==> src/rtl/branch_pc_unit_pkg.sv <==
// branch_pc_unit_pkg: shared widths, FSM state encodings, reset/trap PC defaults and a sequential-PC helper.
package branch_pc_unit_pkg;

    localparam int XLEN        = 32;
    localparam int INSTR_BYTES = 4;
    localparam int CNT_W       = 3;

    localparam logic [0:0] ST_RUN   = 1'b0;
    localparam logic [0:0] ST_FLUSH = 1'b1;

    localparam logic [XLEN-1:0] RESET_PC_DEF = 32'h0000_0000;
    localparam logic [XLEN-1:0] TRAP_PC_DEF  = 32'h0000_0100;

    function automatic logic [XLEN-1:0] next_seq(input logic [XLEN-1:0] pc);
        return pc + XLEN'(INSTR_BYTES);
    endfunction

endpackage

==> src/rtl/branch_target_gen.sv <==
// branch_target_gen: combinational taken decision, redirect target and misalignment detect.
//   in : Valid, Branch, BrNe, Jump, JumpR, BrRes, RD1, Imm, PC_EX
//   out: Taken, Target, Misaligned
module branch_target_gen
    import branch_pc_unit_pkg::*;
(
    input  logic            Valid,
    input  logic            Branch,
    input  logic            BrNe,
    input  logic            Jump,
    input  logic            JumpR,
    input  logic            BrRes,
    input  logic [XLEN-1:0] RD1,
    input  logic [XLEN-1:0] Imm,
    input  logic [XLEN-1:0] PC_EX,
    output logic            Taken,
    output logic [XLEN-1:0] Target,
    output logic            Misaligned
);

    always_comb begin
        Taken      = Valid & (Jump | JumpR | (Branch & (BrRes ^ BrNe)));
        // JALR clears bit 0 of the computed address; JumpR wins over Jump/Branch.
        Target     = JumpR ? ((RD1 + Imm) & ~XLEN'(1)) : (PC_EX + Imm);
        Misaligned = Target[1];
    end

endmodule

==> src/rtl/branch_pc_unit.sv <==
// branch_pc_unit: fetch PC / resolve-stage PC registers, branch redirect and multi-cycle flush FSM.
//   in : clk, rst (sync, active-high), Stall, Valid, Branch, BrNe, Jump, JumpR, BrRes, RD1, Imm
//   out: PC, PC_EX, LinkAddr (PC_EX + 4), Flush, Misalign (one-cycle pulse)
//   BRANCH_PC_UNIT_STATS_EN adds BrTakenCnt / BrNotTakenCnt conditional-branch counters.
module branch_pc_unit
    import branch_pc_unit_pkg::*;
#(
    parameter logic [XLEN-1:0] RESET_PC     = RESET_PC_DEF,
    parameter logic [XLEN-1:0] TRAP_PC      = TRAP_PC_DEF,
    parameter int              FLUSH_CYCLES = 2
) (
    input  logic            clk,
    input  logic            rst,
    input  logic            Stall,
    input  logic            Valid,
    input  logic            Branch,
    input  logic            BrNe,
    input  logic            Jump,
    input  logic            JumpR,
    input  logic            BrRes,
    input  logic [XLEN-1:0] RD1,
    input  logic [XLEN-1:0] Imm,
`ifdef BRANCH_PC_UNIT_STATS_EN
    output logic [31:0]     BrTakenCnt,
    output logic [31:0]     BrNotTakenCnt,
`endif
    output logic [XLEN-1:0] PC,
    output logic [XLEN-1:0] PC_EX,
    output logic [XLEN-1:0] LinkAddr,
    output logic            Flush,
    output logic            Misalign
);

    logic            taken;
    logic [XLEN-1:0] target;
    logic            misaligned;

    logic [XLEN-1:0] pc_q, pc_d;
    logic [XLEN-1:0] pc_ex_q, pc_ex_d;
    logic [0:0]      state_q, state_d;
    logic [CNT_W-1:0] cnt_q, cnt_d;
    logic            misalign_q, misalign_d;

    branch_target_gen u_tgt (
        .Valid      (Valid),
        .Branch     (Branch),
        .BrNe       (BrNe),
        .Jump       (Jump),
        .JumpR      (JumpR),
        .BrRes      (BrRes),
        .RD1        (RD1),
        .Imm        (Imm),
        .PC_EX      (pc_ex_q),
        .Taken      (taken),
        .Target     (target),
        .Misaligned (misaligned)
    );

    always_comb begin
        pc_d       = pc_q;
        pc_ex_d    = pc_ex_q;
        state_d    = state_q;
        cnt_d      = cnt_q;
        misalign_d = 1'b0;
        if (!Stall) begin
            pc_ex_d = pc_q;
            pc_d    = next_seq(pc_q);
            if (state_q == ST_RUN) begin
                if (taken) begin
                    pc_d       = misaligned ? TRAP_PC : target;
                    state_d    = ST_FLUSH;
                    cnt_d      = CNT_W'(FLUSH_CYCLES);
                    misalign_d = misaligned;
                end
            end else begin
                // Squashed slots: decision inputs are ignored, fetch runs sequentially.
                cnt_d   = cnt_q - CNT_W'(1);
                state_d = (cnt_q == CNT_W'(1)) ? ST_RUN : ST_FLUSH;
            end
        end
    end

    always_ff @(posedge clk) begin
        if (rst) begin
            pc_q       <= RESET_PC;
            pc_ex_q    <= RESET_PC;
            state_q    <= ST_RUN;
            cnt_q      <= '0;
            misalign_q <= 1'b0;
        end else begin
            pc_q       <= pc_d;
            pc_ex_q    <= pc_ex_d;
            state_q    <= state_d;
            cnt_q      <= cnt_d;
            misalign_q <= misalign_d;
        end
    end

`ifdef BRANCH_PC_UNIT_STATS_EN
    logic [31:0] bt_q, bt_d;
    logic [31:0] bnt_q, bnt_d;
    logic        count_en;
    logic        br_taken;

    always_comb begin
        count_en = (state_q == ST_RUN) & ~Stall & Valid & Branch;
        br_taken = BrRes ^ BrNe;
        bt_d     = (count_en &  br_taken) ? bt_q + 32'd1  : bt_q;
        bnt_d    = (count_en & ~br_taken) ? bnt_q + 32'd1 : bnt_q;
    end

    always_ff @(posedge clk) begin
        if (rst) begin
            bt_q  <= '0;
            bnt_q <= '0;
        end else begin
            bt_q  <= bt_d;
            bnt_q <= bnt_d;
        end
    end

    assign BrTakenCnt    = bt_q;
    assign BrNotTakenCnt = bnt_q;
`endif

    assign PC       = pc_q;
    assign PC_EX    = pc_ex_q;
    assign LinkAddr = next_seq(pc_ex_q);
    assign Flush    = (state_q == ST_FLUSH);
    assign Misalign = misalign_q;

endmodule

==> config.mk <==
export PLATFORM = ihp-sg13g2
export DESIGN_NAME = branch_pc_unit
export DESIGN_NICKNAME = d
export VERILOG_FILES = /design/src/rtl/branch_pc_unit_pkg.sv /design/src/rtl/branch_target_gen.sv /design/src/rtl/branch_pc_unit.sv
export SDC_FILE = /design/constraint.sdc
export NUM_CORES = 1
export LEC_CHECK = 0
export ABC_AREA = 1
export BUFFER_PORTS_ARGS = -buffer_cell sg13g2_buf_2
export CORE_ASPECT_RATIO = 1.2
export CORE_MARGIN = 22
export CORE_UTILIZATION = 50
export CTS_BUF_LIST = sg13g2_buf_4
export DETAILED_ROUTE_END_ITERATION = 6
export PLACE_DENSITY = 0.74
export SETUP_SLACK_MARGIN = 0.1
export SYNTH_ARGS = -nofsm -noshare
export SYNTH_HDL_FRONTEND = slang
export SYNTH_SLANG_ARGS = --single-unit
==> constraint.sdc <==
create_clock -name clk -period 3.7 [get_ports clk]
set_clock_uncertainty 0.05 [all_clocks]
set_input_delay 0 -clock clk [delete_from_list [all_inputs] [get_ports clk]]
set_output_delay 0 -clock clk [all_outputs]
set_load 0.005 [all_outputs]
### Word level (Yosys, flattened, before mapping)

Index checks and enable logic that the tools add are counted.

| word-level totals | value |
|---|---|
| flip-flop bits (word level) | 69 |
| bits of input ports | 73 |
| output and inout bits | 98 |
| word-level logic and storage cells | 30 |

| cells by class | value |
|---|---|
| $add $sub $neg | 5 |
| equal/unequal tests | 1 |
| muxes and demuxes | 9 |
| bitwise gates (word level) | 7 |
| reduce and logical (&&, ||, !) cells | 3 |

Operators by type and width:

| operator | count |
|---|---|
| two-way mux 32 bit | 4 |
| adder 32 x 3 -> 32 bit, second input constant | 2 |
| adder 32 bit | 2 |
| two-way mux 3 bit | 2 |
| OR reduction 4 bit | 1 |
| equality test 3 x 1 -> 1 bit, second input constant | 1 |
| two-way mux 1 bit | 3 |
| subtractor 3 x 1 -> 3 bit, second input constant | 1 |
| bitwise AND 1 bit | 2 |
| NOT 1 bit | 2 |
| OR 1 bit | 2 |
| AND reduction 2 bit | 1 |
| nonzero test 2 bit | 1 |
| bitwise XOR 1 bit | 1 |

### Depth between registers and ports, before layout

Gate-level depths: netlist (run 1).

| depth | value |
|---|---|
| depth in word-level cells | 6 |
| mapped depth | 38 |
| gate-level depth less buffers | 38 |

### By module

Synthesis (run 1) repeated with hierarchy kept, for this count alone.

| unflattened totals | value |
|---|---|
| cells, all modules | 1128 |
| area total of the unflattened synthesis | 12399.6 µm² |

Modules (own cells, without submodules):

| module | instances | cells each | area each (µm²) | seq. area each (µm²) |
|---|---|---|---|---|
| branch_pc_unit | 1 | 465 | 7009.0 | 3380.2 |
| branch_target_gen | 1 | 663 | 5390.6 | 0.0 |

### Worst setup path after synthesis (run 1)

No wires, ideal clock.

| timing | value |
|---|---|
| path kind | reg2reg |
| start point | reg pc_ex_q[0] (netlist: PC_EX[0]) |
| end point | reg pc_q[30] (netlist: PC[30]) |
| setup time | 0.122 ns |
| arrival | 2.648 ns |
| required time | 3.528 ns |
| slack | 0.880 ns |
| stages on the path, launching flop included | 37 |
| path buffers | 0 |
| period minus slack after synthesis | 2.820 ns |
| cells stage by stage | dfrbpq_1 nand3_1 a21oi_2 inv_2 a21oi_2 nand2b_1 nand2b_2 nand3_1 nand2b_2 nand3_1 nand2b_2 nand3_1 nand2b_1 nand3_1 nand2b_2 nand3_1 nand2b_1 nand3_1 nand2b_2 nand3_1 nand2b_1 nand3_1 nand2b_2 nand3_1 nand2_1 nand3_1 nand2_2 nand3_1 nand2_1 nand3_1 nand2_2 nand2_1 nand2b_1 nand3_1 nand2_1 nand2_2 a21oi_2 |

| on the way | value |
|---|---|
| word-level cells in the longest chain between the ends | 5 |

RTL lines:

| what | line | source |
|---|---|---|
| start: declaration | branch_pc_unit.sv:39 | `logic [XLEN-1:0] pc_ex_q, pc_ex_d;` |
| start signal: assignment | branch_pc_unit.sv:92 | `pc_ex_q <= pc_ex_d;` |
| adder 32 bit | branch_target_gen.sv:24 | `Target = JumpR ? ((RD1 + Imm) & ~XLEN'(1)) : (PC_EX + Imm);` |
| two-way mux 32 bit | branch_target_gen.sv:24 |  |
| two-way mux 32 bit | branch_pc_unit.sv:70 | `pc_d = misaligned ? TRAP_PC : target;` |
| two-way mux 32 bit | branch_pc_unit.sv:69 | `if (taken) begin` |
| two-way mux 32 bit | branch_pc_unit.sv:68 | `if (state_q == ST_RUN) begin` |
| end signal: assignment | branch_pc_unit.sv:91 | `pc_q <= pc_d;` |
| end: declaration | branch_pc_unit.sv:38 | `logic [XLEN-1:0] pc_q, pc_d;` |

No other way between the ends.
A chain may end at the register's enable or synchronous reset.

### Final worst setup path (run 1)

| timing | value |
|---|---|
| start point | in Imm[0] |
| end point | reg pc_q[31] (netlist: PC[31]) |

| on the way | value |
|---|---|
| word-level cells in the longest chain between the ends | 5 |
| elaborated cells between the ends (all ways) | 6 |
| those cells by class | 2 x add/sub; 4 x mux |

RTL lines:

| what | line | source |
|---|---|---|
| start: declaration | branch_pc_unit.sv:22 | `input logic [XLEN-1:0] Imm,` |
| adder 32 bit | branch_target_gen.sv:24 |  |
| two-way mux 32 bit (*) | branch_target_gen.sv:24 |  |
| two-way mux 32 bit (*) | branch_pc_unit.sv:70 |  |
| two-way mux 32 bit (*) | branch_pc_unit.sv:69 |  |
| two-way mux 32 bit (*) | branch_pc_unit.sv:68 |  |

Every way passes the cells marked *; elsewhere a longest branch is shown, timed or not.

==> results of run 1 <==
-- layout make-up --
type / count / area, µm²
repair buffers: 252 / 2200
tie cells: 70 / 508
clock inverters: 13 / 70.8
clock buffers: 17 / 247
flip-flops and latches: 67 / 3280
multi-input cells: 836 / 7700
inverters: 192 / 1060
fillers: 1488 / 9340
-- through the flow --
step,instances,hold slack (ns)
3_3_place_gp,1378,0.104
2_1_floorplan,1204,0.105
6_report,1447,0.0501
4_1_cts,1415,0.0260
5_1_grt,1447,0.0361
3_5_place_dp,1378,0.113
-- power groups by stage --
| stage | clock, mW | sequential (mW) | combinational [mW] |
|---|---|---|---|
| floorplan | 0 | 1.07 | 0.321 |
| global placement | 0 | 1.08 | 0.464 |
| detailed placement | 0 | 1.08 | 0.472 |
| CTS | 0.388 | 1.07 | 0.479 |
| global route | 0.421 | 1.07 | 0.558 |
| finish | 0.372 | 1.07 | 0.494 |
-- critical path: cells and delay by family --
family / cells / cell delay, ns
AO/OA/AOI/OAI: 2 / 0.20
AND/OR/NAND/NOR: 36 / 2.89
buffers and inverters: 2 / 0.45
-- registers in the layout (all words and copies together) (netlist names) --
signal and cells:
Flush 1, PC_EX 31, PC 31, cnt_q 3
Misalign 1
-- synthesized netlist by cell type, drive strengths merged --
cell type / n
nand3b: 4
dfrbpq: 67
nand3: 63
a22oi: 2
inv: 192
buf: 39
nor3: 25
nor2: 74
nand4: 2
xnor2: 40
a221oi: 15
a21oi: 143
nand2: 294
or2: 4
a21o: 1
tiehi: 1
nor2b: 24
o21ai: 79
nand2b: 58
xor2: 8
tielo: 1
-- final timing paths --
| kind | startpoint | end | slack, ns |
|---|---|---|---|
| max | Imm[0] | PC[31] | 0.29 |
| min | RD1[2] | PC[3] | 0.05 |
| max reg2reg | PC_EX[2] | PC[31] | 0.32 |
| min reg2reg | PC_EX[0] | PC_EX[0] | 0.26 |
-- metal layers --
metal	vias up	GRT usage, %
Metal1	4177	-
Metal2	3339	23.8
Metal3	128	14.8
Metal4	0	0
Metal5	-	0
-- what timing repair did --
action / in CTS / in global routing
resized for setup: 3 / 17
setup endpoints to repair: 3 / 7
setup buffers: 0 / 32
hold buffers: 7 / 0
pin swaps: 0 / 10
endpoints found under the hold margin: 9 / 0
-- cells by family (layout without fill, tap and decap cells) --
kind of cell              count (synthesis)  in the layout  share of synthesized area [%]
buffers and inverters                   231            474                           11.9
other                                     2             70                          0.117
xor gates and xnor gates                 48             48                           5.62
AOI/OAI and AO/OA                       240            240                           18.5
and+or+nand+nor                         548            548                           37.5
DFF                                      67             67                           26.5
==> results.ini, run 1 <==
[min_path]
hold-path-cell-count = 6
hold_path.class = primary input to flop

[power]
sequentialPowerShare_pct = 55.2
total_switching_power_mw = 0.515
pwr-share-comb_pct = 25.5
ir_worst_vdd_uv = 3680
power.leakage_nw = 636
clockPowerShare_pct = 19.3
p_int_mw = 1.42
report.power.total_mw = 1.93
power.share.switching_pct = 26.6
power.density_nw_per_um2 = 128

[drt]
drt-pass1-iter-count = 4
drc = 0
drtIter0Drc = 349
wirelength_mm = 28.8
route.metal4.wl_um = 712
viasPerCell = 5.28
drt_antenna_net_count = 0
post_drt_wl_per_cell_um = 19.9
detail_route.wirelength.metal2_mm = 15.6
vias = 7644
metal3_wirelength_mm = 12.5
top_layer_used = Metal4

[final_layout]
layout-drive-gt1-share_pct = 20.2
num-nets-final = 1509
layout.core_utilization_pct = 61.7
area_delta_synth_final_pct = 21.6
antenna-diode-count = 0
post-route-cell-area_um2 = 15100
mostFrequentLayoutCell = sg13g2_nand2_1
top_library_cells_by_usage_in_the_layout_fill_and_taps_aside = sg13g2_nand2_1 (224), sg13g2_inv_1 (201), sg13g2_buf_2 (167)

[placed_design]
place.gp.congestion = 0.558
detailed_place_hpwl_mm = 23.7
post-place-ws_ns = 0.234
port-buffer-count = 167
placement.cell_area_um2 = 14300

[setup_path]
timing.critical_path.arrival_ns = 3.52
worst-path-max-fanout = 4
worstSetupEndpointType = flop
worstSetupPathType = primary input to flop
worstPathRequired_ns = 3.82
critical-path-slowest-cell = sg13g2_dlygate4sd3_1
sort_of_element_at_the_start_of_the_critical_path = primary input
critical-path-max-stage-delay_ns = 0.35
timing.reg2reg.worst_path_depth = 37
cp_common_cell = sg13g2_nand2_2

[timing]
setup-tns-final_ns = 0
finalCritPeriodShare_pct = 92.1
number_of_max_fanout_violations_in_the_final_report = 1
layout_setup_ws_ns = 0.292
fmax_mhz = 293
hold_viol_final = 0
setup_viol = 0
worst_pin_slew_ns = 0.292
slew_viol_final = 0
final_period_demand_of_the_worst_path_ns = 3.41
unrepaired_setup_endpoints_after_global_routing = yes
worst_slew_margin_rel_pct = 88.4

[die]
top_level_ports = 171
rows = 45
n_tap_cell = 0
floorplan.die_area_um2 = 40600
initial_utilization_pct = 50.8
floorplan.die.width_um = 188
fp.dieH_um = 216
placeable_area_um2 = 24400

[run]
total_of_max_cap_violations = 0

[clocking]
clock_insertion_delay_at_the_later_pin_of_the_skew_report_ns = 0.29
cts_max_level = 4
root_buffer = sg13g2_buf_4
cts_num_sinks = 67
clk_path_buf_depth = 2
numCtsBuffers = 17
tritoncts_clock_tree = built
clock_pin_slew_worst_setup_and_hold_paths_ns = 0.05

[grt]
grtUsageTotal_pct = 9.41
first_global_vias = 7526
global_route_wire_length_before_repair_mm = 45.4
overall_overflow_remaining_after_global_route = 0
grt_max_degree = 17
initial_antenna_violation_count = 0

[synth]
synth_top_cells_by_area = sg13g2_dfrbpq_1 (26%), sg13g2_nand2_1 (14%), sg13g2_a21oi_1 (10%), sg13g2_inv_1 (8.3%), sg13g2_o21ai_1 (5.8%)
yosysWarningCount = 1
synth_largest_area_cell = sg13g2_dfrbpq_1
synth_cells = 1136
sequential_share_of_the_synthesized_area_pct = 26.5
synth.ff_latch_count = 67
synth_area_per_cell_um2 = 10.9
syn_area_um2 = 12400
synth_cell_type_count = 32
post-synth-top-area-fraction_pct = 26.5

[run_status]
outcome = finished with violations
failed_checks = fanout limit

Power figures use the tool's default switching activity.
==> run 2, diff against run 1 <==
Settings changed: PLACE_DENSITY 0.74 to 0.79.
==> run 2 against run 1 <==
Compared with the run above:
- largest power group unchanged
- sequential share of layout area down 0.12 points
- first-iteration DRC count up 13%
- critical endpoint is now PC[30]
- hold slack better by 0.019 ns
- the run still ends with fanout limit unresolved
==> results.ini, run 2 (synthesized netlist as in run 1, its figures left out) <==
[timing]
finalCritPeriodShare_pct = 91.8  ; -0.29 points
layout_setup_ws_ns = 0.303  ; +0.0109 ns
slew_viol_final = 0  ; unchanged
fmax_mhz = 294  ; +0.32%
hold_viol_final = 0  ; unchanged
worst_slew_margin_rel_pct = 86.9  ; -1.5 points
final_period_demand_of_the_worst_path_ns = 3.40  ; -0.0109 ns
number_of_max_fanout_violations_in_the_final_report = 1  ; unchanged
fin_hold_ws_ns = 0.0692  ; +0.0191 ns
setup_viol = 0  ; unchanged
unrepaired_setup_endpoints_after_global_routing = yes
setup-tns-final_ns = 0  ; unchanged
worst_pin_slew_ns = 0.329  ; +0.0371 ns

[min_path]
hold_path.class = primary input to flop

[placed_design]
place.gp.congestion = 0.552  ; -1.0%
port-buffer-count = 167  ; unchanged
post-place-ws_ns = 0.234  ; -0.000570 ns
placed_cells = 1379  ; +0.073%
detailed_place_hpwl_mm = 23.8  ; +0.25%

[setup_path]
critical-path-slowest-cell = sg13g2_dfrbpq_2
worstSetupEndpointType = flop
worstPathRequired_ns = 3.83  ; about the same
worstSetupPathType = flop to flop
sort_of_element_at_the_start_of_the_critical_path = flop
cp_common_cell = sg13g2_nand3_1
timing.critical_path.arrival_ns = 3.52  ; about the same
critical-path-max-stage-delay_ns = 0.21  ; -0.14 ns
rrSetupSlack_ns = 0.30  ; -0.02 ns
worst-path-max-fanout = 5  ; +1

[final_layout]
antenna-diode-count = 0  ; unchanged
layout-drive-gt1-share_pct = 20.2  ; -0.029 points
area_delta_synth_final_pct = 22.4
mostFrequentLayoutCell = sg13g2_nand2_1
layoutNonFillerInstCount = 1459  ; +0.83%
layout.core_utilization_pct = 62.1  ; +0.39 points
num-nets-final = 1521  ; +0.80%
top_library_cells_by_usage_in_the_layout_fill_and_taps_aside = sg13g2_nand2_1 (223), sg13g2_inv_1 (201), sg13g2_buf_2 (166)

[grt]
first_global_vias = 7444  ; -1.1%
groute.layer.metal3.usage_pct = 14.0  ; -0.83 points
gr-usage-metal4_pct = 0.0109  ; +0.011 points
grtUsageTotal_pct = 9.40  ; about the same
initial_antenna_violation_count = 0  ; unchanged
overall_overflow_remaining_after_global_route = 0  ; unchanged
global_route_wire_length_before_repair_mm = 45.5  ; +0.17%
globalRoute.busiestLayer = Metal2
grt_max_degree = 17  ; unchanged
grtUsagemetal2_pct = 24.8  ; +1.0 points

[drt]
viasPerCell = 5.22  ; -1.3%
drc = 0  ; unchanged
drtIter0Drc = 394  ; +13%
vias = 7611  ; -0.43%
drt_antenna_net_count = 0  ; unchanged
wirelength_mm = 29.2  ; +1.4%
drt-pass1-iter-count = 5  ; +1
post_drt_wl_per_cell_um = 20.0  ; +0.55%

[clocking]
cts_num_sinks = 67  ; unchanged
tritoncts_clock_tree = built
cts_max_level = 4  ; unchanged
clock_insertion_delay_at_the_later_pin_of_the_skew_report_ns = 0.29  ; about the same
root_buffer = sg13g2_buf_4
clock_pin_slew_worst_setup_and_hold_paths_ns = 0.05  ; about the same
clk_path_buf_depth = 2  ; unchanged
numCtsBuffers = 17  ; unchanged

[die]
placeable_area_um2 = 24400  ; unchanged
n_tap_cell = 0  ; unchanged
initial_utilization_pct = 50.8  ; unchanged
top_level_ports = 171  ; unchanged
floorplan.die.width_um = 188  ; unchanged
floorplan.die_area_um2 = 40600  ; unchanged
rows = 45  ; unchanged
fp.dieH_um = 216  ; unchanged

[power]
power.share.switching_pct = 27.1  ; +0.46 points
total_switching_power_mw = 0.529  ; +2.6%
ir_worst_vdd_uv = 6200  ; +69%
sequentialPowerShare_pct = 54.8  ; -0.4 points
power.density_nw_per_um2 = 129  ; +0.24%
pwr-share-comb_pct = 25.6  ; about the same
p_int_mw = 1.42  ; +0.23%
clockPowerShare_pct = 19.5  ; +0.2 points
power.leakage_nw = 635  ; -0.12%

[run_status]
outcome = finished with violations
failed_checks = fanout limit

[run]
total_of_max_cap_violations = 0  ; unchanged

## run 2: cell types whose count changed in the layout (fill, tap and decap cells not counted), sizes merged
cell         change
buf             +13
dlygate4sd3      -1
## run 2: routing by layer
metal,vias to the layer above,wire [µm]
Metal5,-,0
Metal4,0,822
Metal3,146,12000
Metal2,3267,16300
Metal1,4198,-
## run 2: area by class of cell
| type | count | area, µm² |
|---|---|---|
| Fill cell | 1461 | 9250 |
| Multi-Input combinational cell | 836 | 7710 |
| Sequential cell | 67 | 3290 |
| Timing Repair Buffer | 264 | 2290 |
| Inverter | 192 | 1060 |
| Tie cell | 70 | 508 |
| Clock buffer | 17 | 247 |
| Clock inverter | 13 | 70.8 |
## run 2: timing repair
| item | in CTS | in global routing |
|---|---|---|
| endpoints found under the hold margin | 15 | 0 |
| hold buffers | 6 | 0 |
| resized for setup | 3 | 19 |
| pin swaps | 0 | 20 |
| setup buffers | 0 | 44 |
| endpoints found under the setup margin | 3 | 7 |
## run 2: worst max-delay path: cells and delay by family (launching register included)
| family | cells | cell delay (ns) |
|---|---|---|
| AO/OA/AOI/OAI | 3 | 0.29 |
| flip-flops | 1 | 0.21 |
| buffers and inverters | 1 | 0.05 |
| AND/OR/NAND/NOR | 32 | 2.68 |
## run 2: worst paths after layout
path                 start        to  depth (start not counted)
setup / recovery  PC_EX[0]    PC[30]                         36
hold / removal       Valid  cnt_q[0]                          6
setup reg to reg  PC_EX[0]    PC[30]                         36
hold reg to reg   cnt_q[1]  cnt_q[1]                          2
## run 2: stage by stage
| step | area (µm²) | power, mW |
|---|---|---|
| final | 15200 | 1.95 |
| after global placement | 14300 | 1.54 |
| after CTS | 14800 | 1.94 |
| after floorplan | 12900 | 1.39 |
| after detailed placement | 14300 | 1.55 |
| after global routing | 15200 | 2.06 |
## run 2: power groups by stage
stage / logic, mW / registers, mW / clock network, mW
6_report: 0.500 / 1.07 / 0.381
5_1_grt: 0.561 / 1.07 / 0.429
4_1_cts: 0.476 / 1.07 / 0.393
3_5_place_dp: 0.470 / 1.08 / 0
3_3_place_gp: 0.459 / 1.08 / 0
2_1_floorplan: 0.321 / 1.07 / 0
==> run 3, diff against run 2 <==
Settings changed: CORE_MARGIN 22 to 24, PLACE_DENSITY 0.79 to 0.74.
==> run 3 against run 2 <==
Compared with the run above:
- the flow still finishes with violations (fanout limit)
- count of clock-buffer cells in the layout unchanged
- die area is 4.0% higher
- power decreased by 0.12%
- hold slack worse by 0.0052 ns
- wire length is 0.82% higher
- sequential power about the same
- clock power about the same
- final cell count down 0.34%
- setup slack gained 0.034 ns
- final area down 0.36%
- global-route usage fell by 0.22 points
==> results.ini, run 3 (synthesized netlist as in run 1, its figures left out) <==
[run_status]
outcome = finished with violations
failed_checks = fanout limit

[final_layout]
layout.core_utilization_pct = 63.3  ; +1.2 points
top_library_cells_by_usage_in_the_layout_fill_and_taps_aside = sg13g2_nand2_1 (226), sg13g2_inv_1 (201), sg13g2_buf_2 (166)
ff_latch_area_um2 = 3290  ; about the same
area_delta_synth_final_pct = 21.9
mostFrequentLayoutCell = sg13g2_nand2_1
multi_input_gate_area_in_the_final_layout_um2 = 7690  ; -0.24%
num-nets-final = 1516  ; -0.33%
layout-drive-gt1-share_pct = 20.0  ; -0.21 points
antenna-diode-count = 0  ; unchanged
num-fill-cells = 1420  ; -2.8%

[setup_path]
critical-path-max-stage-delay_ns = 0.34  ; +0.13 ns
cp_common_cell = sg13g2_nand2_2
regToRegStartpoint = PC_EX[0]
path_buf_inv = 2  ; +1
sort_of_element_at_the_start_of_the_critical_path = primary input
worst-path-max-fanout = 4  ; -1
worst_path_dominant_cell_family = simple AND/OR/NAND/NOR gates
timing.critical_path.arrival_ns = 3.48  ; -0.04 ns
critical_path.startpoint = Imm[1]
critical-path-slowest-cell = sg13g2_dlygate4sd3_1
worstPathRequired_ns = 3.82  ; about the same
worstSetupEndpointType = flop
worstSetupPathType = primary input to flop

[min_path]
min-delay-start = Imm[3]
hold_path.class = primary input to flop

[drt]
drc = 0  ; unchanged
drtIter0Drc = 353  ; -10%
viasPerCell = 5.20  ; -0.24%
post_drt_wl_per_cell_um = 20.3  ; +1.2%
drt-pass1-iter-count = 4  ; -1
drt_antenna_net_count = 0  ; unchanged
wirelength_mm = 29.5  ; +0.82%
vias = 7567  ; -0.58%

[die]
top_level_ports = 171  ; unchanged
rows = 44  ; -2.2%
n_tap_cell = 0  ; unchanged
fp.dieH_um = 220  ; +1.8%
initial_utilization_pct = 51.9  ; +1.2 points
floorplan.die.width_um = 192  ; +2.1%
floorplan.die_area_um2 = 42300  ; +4.0%
placeable_area_um2 = 23900  ; -2.2%

[power]
clockPowerShare_pct = 19.6  ; about the same
pwr-share-comb_pct = 25.5  ; about the same
sequentialPowerShare_pct = 54.9  ; about the same
total_switching_power_mw = 0.527  ; -0.32%
power.leakage_nw = 606  ; -4.6%
power.density_nw_per_um2 = 129  ; +0.24%
power.share.switching_pct = 27.0  ; -0.054 points
ir_worst_vdd_uv = 4360  ; -30%
p_int_mw = 1.42  ; about the same

[grt]
overall_overflow_remaining_after_global_route = 0  ; unchanged
first_global_vias = 7574  ; +1.7%
initial_antenna_violation_count = 0  ; unchanged
grtUsageTotal_pct = 9.18  ; -0.22 points
grt_max_degree = 17  ; unchanged
global_route_wire_length_before_repair_mm = 45.6  ; +0.20%

[timing]
layout_setup_ws_ns = 0.337  ; +0.0343 ns
worst_pin_slew_ns = 0.358  ; +0.0296 ns
setup-tns-final_ns = 0  ; unchanged
fin_hold_ws_ns = 0.0639  ; -0.00524 ns
worst_slew_margin_rel_pct = 85.7  ; -1.2 points
number_of_max_fanout_violations_in_the_final_report = 1  ; unchanged
slew_viol_final = 0  ; unchanged
finalCritPeriodShare_pct = 90.9  ; -0.93 points
setup_viol = 0  ; unchanged
hold_viol_final = 0  ; unchanged
final_period_demand_of_the_worst_path_ns = 3.36  ; -0.0343 ns
unrepaired_setup_endpoints_after_global_routing = yes
fmax_mhz = 297  ; +1.0%

[clocking]
clock_pin_slew_worst_setup_and_hold_paths_ns = 0.05  ; about the same
cts_max_level = 4  ; unchanged
numCtsBuffers = 17  ; unchanged
cts_num_sinks = 67  ; unchanged
root_buffer = sg13g2_buf_4
clock_insertion_delay_at_the_later_pin_of_the_skew_report_ns = 0.29  ; about the same
tritoncts_clock_tree = built
clk_path_buf_depth = 2  ; unchanged

[placed_design]
place.gp.congestion = 0.556  ; +0.63%
detailed_place_hpwl_mm = 24.2  ; +1.9%
post-place-ws_ns = 0.218  ; -0.0160 ns
port-buffer-count = 167  ; unchanged

[run]
total_of_max_cap_violations = 0  ; unchanged

run 3: cell type report:
class | count | share of cell area [%]
multi-input cells | 836 | 50.9
flip-flops and latches | 67 | 21.8
repair buffers | 259 | 14.9
inverters | 192 | 6.99
tie cells | 70 | 3.36
clock buffers | 17 | 1.63
clock inverters | 13 | 0.468
run 3: final timing paths:
| check | slack, ns | cells past startpoint | to |
|---|---|---|---|
| worst max-delay path | 0.34 | 40 | PC[31] |
| worst min-delay path | 0.06 | 6 | PC[4] |
| worst max register to register | 0.35 | 36 | PC[30] |
| worst min register to register | 0.27 | 2 | cnt_q[0] |
run 3: repair_timing:
item                       in CTS  in global routing
setup endpoints to repair       3                  7
hold buffers                    6                  0
hold endpoints to repair       10                  0
setup buffers                   0                 41
resized for setup               3                 16
pin swaps                       0                 19
run 3: metrics by stage:
stage,instance area (µm²),std cells,total power [mW]
after floorplan,12900,1204,1.39
after global placement,14300,1377,1.54
after detailed placement,14300,1377,1.55
after CTS,14800,1413,1.94
after global routing,15100,1454,2.06
final,15100,1454,1.95
run 3: routing by layer:
layer / vias to the layer above / track usage (%) / wire length, µm
Metal1: 4188 / - / -
Metal2: 3246 / 23.1 / 16000
Metal3: 133 / 14.5 / 12700
Metal4: 0 / 0 / 720
Metal5: - / 0 / 0
run 3: worst min-delay path: cells and delay by family:
kind	cells	cell delay [ns]
buffers and inverters	1	0.07
AO/OA/AOI/OAI	3	0.19
AND/OR/NAND/NOR	2	0.11
run 3: power by group through the flow:
stage               sequential [mW]  combinational [mW]  clock (mW)
finish                         1.07               0.497       0.382
global route                   1.07               0.564       0.422
CTS                            1.07               0.480       0.391
detailed placement             1.08               0.473           0
global placement               1.08               0.465           0
floorplan                      1.07               0.321           0
